`src/rtl/cordic_engine.sv`:
```
`default_nettype none
// ============================================================================
// Module   : cordic_engine
// Purpose  : Iterative CORDIC engine, one operation in flight at a time.
//            Rotation mode (mode=0) rotates (x_in,y_in) by angle z_in.
//            Vectoring mode (mode=1) returns magnitude and atan2(y_in,x_in).
//            Full-circle coverage through quadrant pre-rotation on load;
//            optional gain compensation by K on the final result.
// Ports    : clk, arst            - clock, asynchronous active-high reset
//            mode, in_valid/ready - operand handshake, x_in/y_in/z_in operands
//            out_valid/ready      - result handshake, x_out/y_out/z_out results
//            range_err            - rotation angle was clamped to +/-pi
//            busy                 - operation in progress or result pending
// Revision : 1.0 - initial release
// ============================================================================
module cordic_engine #(
    parameter int DATA_WIDTH = 16,
    parameter int FRAC_BITS  = 11,   // must be 1..32
    parameter int N_ITER     = 16,   // 4..min(DATA_WIDTH,32)
    parameter int GUARD      = 2,
    parameter int GAIN_COMP  = 1
) (
    input  logic                  clk,
    input  logic                  arst,
    input  logic                  mode,
    input  logic                  in_valid,
    output logic                  in_ready,
    input  logic [DATA_WIDTH-1:0] x_in,
    input  logic [DATA_WIDTH-1:0] y_in,
    input  logic [DATA_WIDTH-1:0] z_in,
    output logic                  out_valid,
    input  logic                  out_ready,
    output logic [DATA_WIDTH-1:0] x_out,
    output logic [DATA_WIDTH-1:0] y_out,
    output logic [DATA_WIDTH-1:0] z_out,
    output logic                  range_err,
    output logic                  busy
);

    localparam int c_xw = DATA_WIDTH + GUARD;
    localparam int c_zw = DATA_WIDTH + 1;
    localparam int c_pw = c_xw + c_zw;       // gain product / saturation width
    localparam int c_cw = $clog2(N_ITER);
    localparam int c_sh = 32 - FRAC_BITS;

    // round(atan(2^-i) * 2^32); beyond i=10 the value rounds to 2^(32-i)
    function automatic logic [63:0] atan_q32(input int i);
        case (i)
            0:       return 64'd3373259426;
            1:       return 64'd1991351318;
            2:       return 64'd1052175346;
            3:       return 64'd534100635;
            4:       return 64'd268086748;
            5:       return 64'd134174063;
            6:       return 64'd67103403;
            7:       return 64'd33553749;
            8:       return 64'd16777131;
            9:       return 64'd8388597;
            10:      return 64'd4194303;
            default: return 64'd1 << (32 - i);
        endcase
    endfunction

    // Q32 -> Q(FRAC_BITS) with round-half-up
    function automatic logic [63:0] q32(input logic [63:0] v);
        if (c_sh == 0) return v;
        return (v + (64'd1 << (c_sh - 1))) >> c_sh;
    endfunction

    localparam logic signed [c_zw-1:0] c_pi    = c_zw'(q32(64'd13493037705));
    localparam logic signed [c_zw-1:0] c_pi_2  = c_zw'(q32(64'd6746518852));
    localparam logic signed [c_pw-1:0] c_k     = c_pw'(q32(64'd2608131497));
    localparam logic signed [c_pw-1:0] c_half  = c_pw'(64'd1 << (FRAC_BITS - 1));
    localparam logic signed [c_pw-1:0] c_smax  = c_pw'((64'd1 << (DATA_WIDTH - 1)) - 64'd1);
    localparam logic signed [c_pw-1:0] c_smin  = ~c_smax;
    localparam logic [c_cw-1:0]        c_last  = c_cw'(N_ITER - 1);

    localparam logic [1:0] c_st_idle = 2'd0;
    localparam logic [1:0] c_st_iter = 2'd1;
    localparam logic [1:0] c_st_done = 2'd2;

    function automatic logic [DATA_WIDTH-1:0] sat(input logic signed [c_pw-1:0] v);
        if (v > c_smax) return c_smax[DATA_WIDTH-1:0];
        if (v < c_smin) return c_smin[DATA_WIDTH-1:0];
        return v[DATA_WIDTH-1:0];
    endfunction

    logic [1:0]                r_state;
    logic [c_cw-1:0]           r_iter;
    logic signed [c_xw-1:0]    r_x, r_y;
    logic signed [c_zw-1:0]    r_z;
    logic [DATA_WIDTH-1:0]     r_x_out, r_y_out, r_z_out;
    logic                      r_err;

    logic                      w_accept;
    logic signed [c_xw-1:0]    w_xe, w_ye;
    logic signed [c_zw-1:0]    w_ze, w_zc;
    logic signed [c_xw-1:0]    w_ld_x, w_ld_y;
    logic signed [c_zw-1:0]    w_ld_z;
    logic                      w_ld_err;
    logic signed [c_zw-1:0]    w_atan_tab [N_ITER];
    logic signed [c_zw-1:0]    w_atan;
    logic                      w_d_pos;
    logic signed [c_xw-1:0]    w_xsh, w_ysh, w_x_n, w_y_n;
    logic signed [c_zw-1:0]    w_z_n;
    logic signed [c_pw-1:0]    w_gx, w_gy;

    assign in_ready  = (r_state == c_st_idle) | ((r_state == c_st_done) & out_ready);
    assign w_accept  = in_valid & in_ready;
    assign out_valid = (r_state == c_st_done);
    assign busy      = (r_state != c_st_idle);
    assign x_out     = r_x_out;
    assign y_out     = r_y_out;
    assign z_out     = r_z_out;
    assign range_err = r_err;

    for (genvar gi = 0; gi < N_ITER; gi++) begin : g_atan_tab
        assign w_atan_tab[gi] = c_zw'(q32(atan_q32(gi)));
    end

    // Quadrant pre-rotation so the micro-rotations only need to cover +/-pi/2
    assign w_xe = c_xw'($signed(x_in));
    assign w_ye = c_xw'($signed(y_in));
    assign w_ze = c_zw'($signed(z_in));

    always_comb begin
        w_ld_x   = w_xe;
        w_ld_y   = w_ye;
        w_ld_z   = '0;
        w_ld_err = 1'b0;
        w_zc     = w_ze;
        if (!mode) begin
            if (w_ze > c_pi) begin
                w_zc     = c_pi;
                w_ld_err = 1'b1;
            end else if (w_ze < -c_pi) begin
                w_zc     = -c_pi;
                w_ld_err = 1'b1;
            end
            w_ld_z = w_zc;
            if (w_zc > c_pi_2) begin
                w_ld_x = -w_ye;
                w_ld_y = w_xe;
                w_ld_z = w_zc - c_pi_2;
            end else if (w_zc < -c_pi_2) begin
                w_ld_x = w_ye;
                w_ld_y = -w_xe;
                w_ld_z = w_zc + c_pi_2;
            end
        end else if (w_xe[c_xw-1]) begin
            if (!w_ye[c_xw-1]) begin
                w_ld_x = w_ye;
                w_ld_y = -w_xe;
                w_ld_z = c_pi_2;
            end else begin
                w_ld_x = -w_ye;
                w_ld_y = w_xe;
                w_ld_z = -c_pi_2;
            end
        end
    end

    // One micro-rotation from the current register values
    assign w_atan  = w_atan_tab[r_iter];
    assign w_d_pos = mode ? r_y[c_xw-1] : ~r_z[c_zw-1];
    assign w_xsh   = r_x >>> r_iter;
    assign w_ysh   = r_y >>> r_iter;
    assign w_x_n   = w_d_pos ? (r_x - w_ysh)  : (r_x + w_ysh);
    assign w_y_n   = w_d_pos ? (r_y + w_xsh)  : (r_y - w_xsh);
    assign w_z_n   = w_d_pos ? (r_z - w_atan) : (r_z + w_atan);

    if (GAIN_COMP != 0) begin : g_gain
        assign w_gx = (c_pw'(w_x_n) * c_k + c_half) >>> FRAC_BITS;
        assign w_gy = (c_pw'(w_y_n) * c_k + c_half) >>> FRAC_BITS;
    end else begin : g_raw
        assign w_gx = c_pw'(w_x_n);
        assign w_gy = c_pw'(w_y_n);
    end

    always_ff @(posedge clk or posedge arst) begin
        if (arst) begin
            r_state <= c_st_idle;
            r_iter  <= '0;
            r_x     <= '0;
            r_y     <= '0;
            r_z     <= '0;
            r_x_out <= '0;
            r_y_out <= '0;
            r_z_out <= '0;
            r_err   <= 1'b0;
        end else if (w_accept) begin
            r_state <= c_st_iter;
            r_iter  <= '0;
            r_x     <= w_ld_x;
            r_y     <= w_ld_y;
            r_z     <= w_ld_z;
            r_err   <= w_ld_err;
        end else begin
            case (r_state)
                c_st_iter: begin
                    r_x <= w_x_n;
                    r_y <= w_y_n;
                    r_z <= w_z_n;
                    if (r_iter == c_last) begin
                        r_state <= c_st_done;
                        r_iter  <= '0;
                        r_x_out <= sat(w_gx);
                        r_y_out <= sat(w_gy);
                        r_z_out <= sat(c_pw'(w_z_n));
                    end else begin
                        r_iter <= r_iter + c_cw'(1);
                    end
                end
                c_st_done: begin
                    if (out_ready) r_state <= c_st_idle;
                end
                c_st_idle: ;
                default:   r_state <= c_st_idle;
            endcase
        end
    end

endmodule
`default_nettype wire

```
`config.mk`:
```
export PLATFORM = ihp-sg13g2
export DESIGN_NAME = cordic_engine
export DESIGN_NICKNAME = d
export VERILOG_FILES = /design/src/rtl/cordic_engine.sv
export SDC_FILE = /design/constraint.sdc
export NUM_CORES = 1
export LEC_CHECK = 0
export BUFFER_PORTS_ARGS = -buffer_cell sg13g2_buf_2
export CORE_MARGIN = 17
export CORE_UTILIZATION = 60
export CTS_CLUSTER_DIAMETER = 200
export DETAILED_ROUTE_END_ITERATION = 10
export MAX_ROUTING_LAYER = Metal4
export PLACE_DENSITY = 0.77
export SLEW_MARGIN = 20
export SYNTH_ARGS = -nofsm -noshare
export SYNTH_HDL_FRONTEND = slang
export SYNTH_SLANG_ARGS = --single-unit
```
`constraint.sdc`:
```
create_clock -name clk -period 18.2 [get_ports clk]
set_clock_uncertainty 0.05 [all_clocks]
set_input_delay 3.64 -clock clk [delete_from_list [all_inputs] [get_ports clk]]
set_output_delay 3.64 -clock clk [all_outputs]
set_load 0.1 [all_outputs]
```
Word-level counts from Yosys, hierarchy flattened

Memories as Yosys holds them, arrays and structs flattened.
Index checks and enable logic that the tools add are counted.

Register bits: 108
Memory bits (read-only): 272
Memories kept: 1

Memory list:

| memory          | words | bits a word | read ports | clocked after Yosys merged registers in | write ports | line | source |
|---|---|---|---|---|---|---|---|
| (no name shown) | 16    | 17          | 1          | 0                                       | 0           | 164  | `assign w_atan = w_atan_tab[r_iter];` |

Add/sub/neg operators: 13
Multiply operators: 2
Magnitude comparators: 11
Equality and inequality tests: 6
Shifts and indexed selects: 2
Multiplexer cells: 79
Bitwise operators: 6
Reductions and logical operators: 5

Operator list:

| cell                     | count |
|---|---|
| $mux W18                 | 16 |
| $mux W17                 | 13 |
| $mux W16                 | 12 |
| $add A30 B12 Y31 const B | 2 |
| $mul A18 B10 Y28 const B | 2 |
| $gt A20 B16 Y1 const B   | 2 |
| $lt A20 B16 Y1 const B   | 2 |
| $add A18 B18 Y18         | 2 |
| $neg A16 Y18             | 2 |
| $sshr A18 B4 Y18         | 2 |
| $sub A18 B18 Y18         | 2 |
| $mux W1                  | 31 |
| $add A17 B13 Y17 const B | 1 |
| $add A17 B17 Y17         | 1 |
| $gt A17 B13 Y1 const B   | 1 |
| $gt A17 B16 Y1 const B   | 1 |
| $lt A17 B13 Y1 const B   | 1 |
| $lt A17 B16 Y1 const B   | 1 |
| $sub A17 B13 Y17 const B | 1 |
| $sub A17 B17 Y17         | 1 |
| $gt A16 B14 Y1 const B   | 1 |
| $lt A16 B14 Y1 const B   | 1 |
| $mux W4                  | 3 |
| $mux W2                  | 3 |
| other kinds (16)         | 20 |

Logic depth before layout (Yosys ltp)

Gate-level depths: netlist (run 1).

Word-level depth: 17
Gate-level depth with buffers: 56
Depth with buffers taken out: 37

Worst setup path after synthesis (run 1)

Ideal clock, no wire load.

Path type: input port to flip-flop
Start point: input port mode
End point: register r_x_out[10] (netlist: x_out[10])
Setup time: 0.126 ns
Data arrival time: 8.726 ns
Data required time: 18.024 ns
Setup slack: 9.298 ns
Stages on the path: 53
Buffers on the path: 18
Cell sequence: buf_4 and2_1 buf_1 nor2_1 buf_4 nand3_1 nand4_1 buf_1 a22oi_1 buf_1 o21ai_1 buf_8 a21o_1 buf_4 nand2_1 buf_2 a221oi_1 buf_4 [... 17 more ...] o21ai_1 a21oi_1 o21ai_1 a21o_1 buf_4 nand2b_1 a21oi_1 a221oi_1 buf_2 nor2_1 or2_1 a22oi_1 o21ai_1 nand2_2 buf_4 buf_16 o21ai_1 mux2_1

Longest elaborated chain between the ends: 12
Elaborated cells on any way between the ends: 18
Those cells by class: 1 x add/sub; 1 x mul; 2 x order compare; 14 x mux

Ends and longest elaborated chain:

| element               | line | source |
|---|---|---|
| from (decl)           | 25   | `input logic mode,` |
| $mux W1 *             | 165  | `assign w_d_pos = mode ? r_y[c_xw-1] : ~r_z[c_zw-1];` |
| $mux W18 *            | 168  | `assign w_x_n = w_d_pos ? (r_x - w_ysh) : (r_x + w_ysh);` |
| $mul A18 B10 Y28 *    | 173  | `assign w_gx = (c_pw'(w_x_n) * c_k + c_half) >>> FRAC_BITS;` |
| $add A30 B12 Y31 *    | 173  |  |
| $lt A20 B16 Y1        | 84   | `if (v < c_smin) return c_smin[DATA_WIDTH-1:0];` |
| $mux W1 (2 in series) | 84   |  |
| $mux W1               | 204  | `if (r_iter == c_last) begin` |
| $mux W1               | 199  | `case (r_state)` |
| $mux W1               | 191  | `end else if (w_accept) begin` |
| $mux W16              | 85   | `return v[DATA_WIDTH-1:0];` |
| $mux W16 *            | 84   |  |
| to (signal assigned)  | 207  | `r_x_out <= sat(w_gx);` |
| to (decl)             | 92   | `logic [DATA_WIDTH-1:0] r_x_out, r_y_out, r_z_out;` |

Every way passes the cells marked *; elsewhere a longest branch is shown, timed or not. The select of a mux whose other input is x is not followed.
A chain may end at the register's enable or synchronous reset.

Worst setup path after layout (run 1)

Start point: input port mode
End point: register r_x_out[5] (netlist: x_out[5])

Same word-level chain as after synthesis.

==> results.yml, run 1 <==
global_route:
  grt_max_degree: 17
  grt.total_usage: 0.1844
  grt_remaining_overflow: 0
  antenna_found_initial: 0
  grt_pass1_wl_um: 184800
  grt_pass1_vias: 29640
sta:
  tns_ps: 0
  slew_headroom: 0.7552
  rsz0062_at_grt: "no"
  worst_pin_slew_ps: 613.9
  setup_viol: 0
  hold_viol: 0
  period_share: 0.5812
  drv_slew: 0
  clock.fmax_mhz: 94.54
  drv_fanout: 1
  min_period_ps: 10580
clock_network:
  cts_setup_buffers: 0
  clkLatencyLatePin_ps: 230
  cts_resized: 0
  cts_sinks: 108
  cts_tree: "built"
  path_clk_slew_ps: 30
  root_buffer: "buf_16"
  numCtsBuffers: 17
  cts_hold_buf: 0
  clockBufferDepth: 2
  cts-htree-levels: 4
finish:
  area_growth_pct: -5.004
  drive_gt1_frac: 0.04298
  final_common_cell: "o21ai_1"
  nNetsFinal: 4541
  final_cell_mix: "o21ai_1 (445), nor2_1 (427), xnor2_1 (426)"
  antenna_cells: 0
  final_util: 0.5778
  fin_area_um2: 50700
  final_cell_count_no_fill: 4490
drt:
  viasPerCell: 7.028
  routed_wl_um: 116400
  metal2Wirelength_um: 55370
  vias: 31550
  drtAntennaViolNets: 0
  wl_metal3_um: 51560
  wl_metal4_um: 9422
  dr.pass1.iters: 5
  drc: 0
  drt_iter0_drc: 2697
  wl_per_cell_um: 25.91
critical_path:
  start_kind: "primary input"
  crit_type: "primary input to flop"
  cp-end-kind: "flop"
  crit_slowest_cell: "a221oi_1"
  critical_path_arrival_ps: 10640
  crit_required_ps: 18260
  path_buf_inv: 9
  worstPathMaxFanout: 8
  cpPeakStageDelay_ps: 400
  worst_path_most_repeated_cell: "buf_1"
  crit_family: "compound AO/OA/AOI/OAI gates"
hold_path:
  hold_path_class: "flop to flop"
place:
  gp_congestion: 0.7070
  placed_cell_area_um2: 49910
  placed_cells: 4469
  hpwl_um: 95420
  port_buffers: 104
job:
  drv_cap: 0
yosys:
  yosysSeqAreaShare: 0.09914
  synth_flop_cell: "dfrbpq_1"
  ys_types: 42
  yosys_warnings: 1
  synth_seq_cells: 108
  syn_inst: 4687
  syn_avg_cell_area_um2: 11.39
  syn-num-nets: 4740
  netlist_area_um2: 53370
floorplan:
  num_rows: 78
  tap_cells: 0
  die_y_um: 332.2
  initial_core_util: 0.6083
  die_w_um: 332.2
  core_um2: 87740
  pin_count: 105
  dieArea_um2: 110400
outcome:
  failed_checks: "fanout limit"
  outcome: "complete, but fails checks"
## worst paths after layout
| kind | depth (start not counted) | slack (ps) | startpoint | end |
|---|---|---|---|---|
| max | 41 | 7620 | mode | x_out[5] |
| min | 2 | 230 | x_out[15] | x_out[15] |
| max reg2reg | 45 | 9840 | r_iter[1] | x_out[5] |
| min reg2reg | 2 | 230 | x_out[15] | x_out[15] |
| max in group asynchronous | 6 | 13340 | arst | r_x[8] |
| min in group asynchronous | 2 | 3700 | arst | y_out[8] |
## worst min-delay path: cells and delay by family, from the launching register on
kind	cells	cell delay (ps)
flip-flops	1	180
AND/OR/NAND/NOR	1	40
AO/OA/AOI/OAI	1	40
## area by class of cell
class,count,area (um2)
Clock buffer,17,771.1
Multi-Input combinational cell,3744,40180
Fill cell,5211,37040
Sequential cell,108,5291
Timing Repair Buffer,480,3672
Inverter,137,763.9
Clock inverter,4,21.77
## synth_stat cells (72+ instances only)
| cell type | instances | share of area |
|---|---|---|
| nor3_1 | 168 | 0.029 |
| nand2b_1 | 82 | 0.014 |
| buf_2 | 180 | 0.031 |
| nand4_1 | 72 | 0.015 |
| a22oi_1 | 102 | 0.021 |
| dfrbpq_1 | 108 | 0.099 |
| xor2_1 | 98 | 0.027 |
| nand2_1 | 420 | 0.057 |
| nand3_1 | 166 | 0.028 |
| and2_1 | 103 | 0.018 |
| mux2_1 | 166 | 0.056 |
| a21oi_1 | 422 | 0.072 |
| o21ai_1 | 445 | 0.076 |
| nor2_1 | 427 | 0.058 |
| inv_1 | 131 | 0.013 |
| xnor2_1 | 426 | 0.12 |
| buf_4 | 100 | 0.027 |
| a221oi_1 | 126 | 0.034 |
| a21o_1 | 107 | 0.025 |
| buf_1 | 369 | 0.050 |
## per-stage QoR
step	setup slack [ps]	hold WS [ps]
floorplan	9298	239.0
global placement	7775	225.1
detailed placement	7522	228.7
CTS	7790	237.8
global route	7015	258.4
finish	7623	231.8
## state kept, by name, indices dropped and copies added, names as in the netlist
name,cells
r_z,17
r_y,18
r_iter,4
range_err,1
z_out,16
y_out,16
r_state,2
r_x,18
x_out,16
## layer usage
layer	vias up	share of wire	global-route usage
Metal1	15700	-	-
Metal2	14440	0.48	0.3255
Metal3	1411	0.44	0.2096
Metal4	0	0.081	0.01147
Metal5	-	0	-
## cell families after synthesis
group                     Yosys count  share of synthesized area
buffers and inverters             835                     0.1480
and+or+nand+nor                  1800                     0.2959
DFF                               108                    0.09914
muxes                             203                    0.08251
AOI/OAI and AO/OA                1217                     0.2319
xor gates and xnor gates          524                     0.1425
Power of run 1 is not shown: default switching activity piles up to over one toggle a cycle in this logic, so the estimate is an artifact.
==> inputs of run 2 (changes only) <==
- PLACE_DENSITY: 0.77 -> 0.8
- clock period: 18.2 -> 8.8 ns (I/O delays scaled with it)
==> run 2 against run 1 <==
  * The run still ends with fanout limit unresolved
  * Via count is 1.2% higher
  * Core utilization rose by 0.40 points
  * Worst hold slack better by 4.8 ps
  * Die area did not move
  * Final area is 0.68% higher
  * Highest routed layer unchanged
==> results.yml, run 2 (same netlist as run 1, synthesis figures left out) <==
sta:
  slew_headroom: 0.7837
  drv_slew: 0
  hold_viol: 0
  clock.fmax_mhz: 120.3
  worst_pin_slew_ps: 542.4
  period_share: 0.9450
  drv_fanout: 1
  min_period_ps: 8316
  setup_viol: 0
clock_network:
  clockBufferDepth: 2
  cts_sinks: 108
  root_buffer: "buf_16"
  path_clk_slew_ps: 30
  cts-htree-levels: 4
  numCtsBuffers: 17
  clkLatencyLatePin_ps: 240
  cts_tree: "built"
drt:
  drtAntennaViolNets: 0
  drc: 0
  routed_wl_um: 118100
  viasPerCell: 7.046
  vias: 31920
  wl_per_cell_um: 26.08
  dr.pass1.iters: 7
  drt_iter0_drc: 2750
critical_path:
  endpoint: "x_out[2]"
  cp-end-kind: "flop"
  critical_path_arrival_ps: 8380
  timing.rr.end: "x_out[2]"
  start_kind: "primary input"
  path_depth: 40
  worstPathMaxFanout: 8
  cpPeakStageDelay_ps: 330
  path_buf_inv: 5
  crit_family: "compound AO/OA/AOI/OAI gates"
  crit_required_ps: 8860
  setup.worst_path.start: "mode"
  ff2ff_path_depth: 41
  crit_slowest_cell: "a221oi_1"
  reg2reg_slack_ps: 970
  crit_type: "primary input to flop"
  reg2reg_from: "r_iter[1]"
job:
  drv_cap: 0
hold_path:
  hold_path_class: "flop to flop"
global_route:
  grt_pass1_wl_um: 185400
  grt_pass1_vias: 29450
  grt_max_degree: 17
  grt_remaining_overflow: 0
  grt.total_usage: 0.1848
  antenna_found_initial: 0
finish:
  drive_gt1_frac: 0.04658
  ff_latch_area_um2: 5291
  largest_registers: "r_x (18), r_y (18), r_z (17)"
  final_common_cell: "o21ai_1"
  area_growth_pct: -4.355
  antenna_cells: 0
  fillCellCount: 5221
  multi_input_area_um2: 40210
  fin_area_um2: 51050
  nNetsFinal: 4581
  final_cell_mix: "o21ai_1 (445), nor2_1 (426), xnor2_1 (426)"
place:
  placed_cell_area_um2: 50000
  hpwl_um: 96060
  gp_congestion: 0.6876
  port_buffers: 104
floorplan:
  pin_count: 105
  num_rows: 78
  tap_cells: 0
  die_w_um: 332.2
  die_y_um: 332.2
  dieArea_um2: 110400
  initial_core_util: 0.6083
  core_um2: 87740
outcome:
  failed_checks: "fanout limit"
  outcome: "complete, but fails checks"
-- run 2: cell types whose count changed in the layout (fill, tap and decap cells not counted), moves of 2 or more --
cell    before  now
buf_1      376  403
buf_2      104  117
nor3_1     168  166
nor3_2       6    8
-- run 2: per-layer routing --
layer	wire length [um]	global-route usage	part of all wire	vias to the layer above
Metal5	0	-	0	-
Metal4	10020	0.01021	0.085	0
Metal1	-	-	-	15770
Metal2	56130	0.3278	0.48	14520
Metal3	51990	0.2098	0.44	1629
-- run 2: layout make-up --
cell class / count / area share
flip-flops and latches: 108 / 0.1036
clock buffers: 17 / 0.01511
inverters: 137 / 0.01496
clock inverters: 4 / 0.0004265
multi-input cells: 3744 / 0.7878
repair buffers: 520 / 0.07809
-- run 2: how the worst min path moves through the flow --
stage,from,endpoint,slack [ps],depth (start not counted)
after floorplan,r_z[9],r_z[9],240,2
after global placement,x_out[15],x_out[15],230,2
after detailed placement,x_out[15],x_out[15],240,2
after CTS,x_out[15],x_out[15],240,2
after global routing,y_out[9],y_out[9],260,2
final,x_out[15],x_out[15],240,2
-- run 2: per-stage QoR --
step             util  TNS, ps  cells  worst slack (ps)  hold slack (ps)
5_1_grt        0.5818   -415.1   4530            -67.29            257.8
6_report       0.5818        0   4530             484.2            236.7
3_3_place_gp   0.5699        0   4481             428.8            227.9
2_1_floorplan       -        0   4687              1778            239.0
3_5_place_dp   0.5699        0   4481             233.8            235.5
4_1_cts        0.5789        0   4502             512.3            244.5
-- run 2: worst reg2reg max path, delay by kind of cell (launching register included) --
| kind | cells | stage delay (ps) |
|---|---|---|
| mux | 4 | 750 |
| xor+xnor | 3 | 530 |
| flops | 1 | 250 |
| simple gates | 13 | 2100 |
| compound gates | 13 | 2260 |
| buf+inv | 8 | 1750 |
-- run 2: repair_timing --
| action | in CTS | in global routing |
|---|---|---|
| hold endpoints to repair | 0 | 0 |
| hold buffers | 0 | 0 |
| setup endpoints to repair | 0 | 22 |
| gates resized for setup | 0 | 5 |
| setup buffers | 0 | 28 |
Power of run 2 is left out for the same reason.
==> inputs of run 3 (changes only) <==
- CTS_BUF_LIST: unset -> sg13g2_buf_8
==> run 3 against run 2 <==
  * Core utilization decreased by 0.43 points
  * Maximum frequency about the same
  * Largest cell class unchanged
  * Count of clock-buffer cells in the layout unchanged
  * Critical path type unchanged
  * Final area decreased by 0.75%
  * Sequential share of layout area increased by 0.078 points
  * The flow still finishes with violations (fanout limit)
  * Routed wire length decreased by 0.38%
  * Highest routed layer unchanged
==> results.yml, run 3 (same netlist as run 1, synthesis figures left out) <==
finish:
  area_growth_pct: -5.069
  fin_area_um2: 50670
  antenna_cells: 0
  final_cell_mix: "o21ai_1 (445), nor2_1 (426), xnor2_1 (426)"
  final_common_cell: "o21ai_1"
  largest_registers: "r_x (18), r_y (18), r_z (17)"
  drive_gt1_frac: 0.04636
  fillCellCount: 5252
  nNetsFinal: 4581
critical_path:
  reg2reg_slack_ps: 990
  start_kind: "primary input"
  critical_path_arrival_ps: 8390
  timing.rr.end: "x_out[2]"
  worstPathMaxFanout: 8
  reg2reg_from: "r_iter[1]"
  crit_slowest_cell: "a221oi_1"
  cp-end-kind: "flop"
  crit_required_ps: 8880
  worst_path_most_repeated_cell: "buf_1"
  crit_type: "primary input to flop"
  cpPeakStageDelay_ps: 320
  ff2ff_path_depth: 43
hold_path:
  hold_path_class: "flop to flop"
  whs_path_depth: 2
  min_to: "x_out[15]"
  min_from: "x_out[15]"
clock_network:
  cts_hold_buf: 0
  numCtsBuffers: 17
  clkLatencyLatePin_ps: 260
  cts_tree: "built"
  cts-htree-levels: 4
  clockBufferDepth: 2
  path_clk_slew_ps: 30
  root_buffer: "buf_8"
  cts_sinks: 108
drt:
  wl_per_cell_um: 25.98
  drtAntennaViolNets: 0
  dr.pass1.iters: 5
  drc: 0
  viasPerCell: 7.069
  wl_metal4_um: 9545
  wl_metal3_um: 51940
  metal2Wirelength_um: 56210
  routed_wl_um: 117700
  drt_iter0_drc: 2803
  vias: 32020
place:
  placed_cell_area_um2: 50000
  port_buffers: 104
  gp_congestion: 0.6876
  place_ws_ps: 233.8
  hpwl_um: 96060
sta:
  tns_ps: 0
  period_share: 0.9449
  hold_viol: 0
  clock.fmax_mhz: 120.3
  drv_fanout: 1
  holdWs_ps: 238.8
  drv_slew: 0
  worst_pin_slew_ps: 629.8
  finalWorstSetupSlack_ps: 484.7
  setup_viol: 0
  slew_headroom: 0.7488
  min_period_ps: 8315
floorplan:
  dieArea_um2: 110400
  core_um2: 87740
  pin_count: 105
  tap_cells: 0
  initial_core_util: 0.6083
  num_rows: 78
  die_y_um: 332.2
  die_w_um: 332.2
global_route:
  grt_max_degree: 17
  antenna_found_initial: 0
  grt_pass1_vias: 29450
  grt_pass1_wl_um: 185300
  grt_remaining_overflow: 0
  grt.total_usage: 0.1841
outcome:
  outcome: "complete, but fails checks"
  failed_checks: "fanout limit"
job:
  drv_cap: 0
-- run 3: per-stage QoR --
| step | cells | util |
|---|---|---|
| floorplan | 4687 | - |
| global placement | 4481 | 0.5699 |
| detailed placement | 4481 | 0.5699 |
| CTS | 4502 | 0.5747 |
| global route | 4530 | 0.5774 |
| finish | 4530 | 0.5774 |
-- run 3: worst max-delay path, delay by kind of cell --
family	cells	cell delay (ps)
compound gates	14	2570
xor+xnor	2	320
buf+inv	7	1200
mux	3	550
simple gates	14	1970
-- run 3: layout make-up --
type | count | area (um2) | area share
timing repair buffer | 520 | 3986 | 0.07868
multi-input combinational | 3744 | 40200 | 0.7935
clock inverter | 4 | 21.77 | 0.0004297
clock buffer | 17 | 401.0 | 0.007914
inverter | 137 | 763.9 | 0.01508
sequential | 108 | 5291 | 0.1044
-- run 3: worst max-delay path by stage --
| stage | from | endpoint | slack [ps] | depth (start not counted) |
|---|---|---|---|---|
| floorplan | mode | x_out[10] | 1780 | 53 |
| global placement | mode | x_out[1] | 430 | 40 |
| detailed placement | mode | x_out[2] | 230 | 39 |
| CTS | mode | x_out[2] | 500 | 39 |
| global route | mode | x_out[2] | -60 | 42 |
| finish | mode | x_out[2] | 480 | 40 |
-- run 3: routing by layer --
metal | track usage | part of all wire | vias to the layer above
Metal2 | 0.3315 | 0.48 | 14640
Metal1 | - | - | 15780
Metal5 | - | 0 | -
Metal4 | 0.005333 | 0.081 | 0
Metal3 | 0.2087 | 0.44 | 1601
-- run 3: timing repair --
item                                    CTS  global route
setup buffers                             0            28
resized for setup                         0             4
endpoints found under the hold margin     0             0
endpoints found under the setup margin    0            22
Power of run 3 is left out for the same reason.
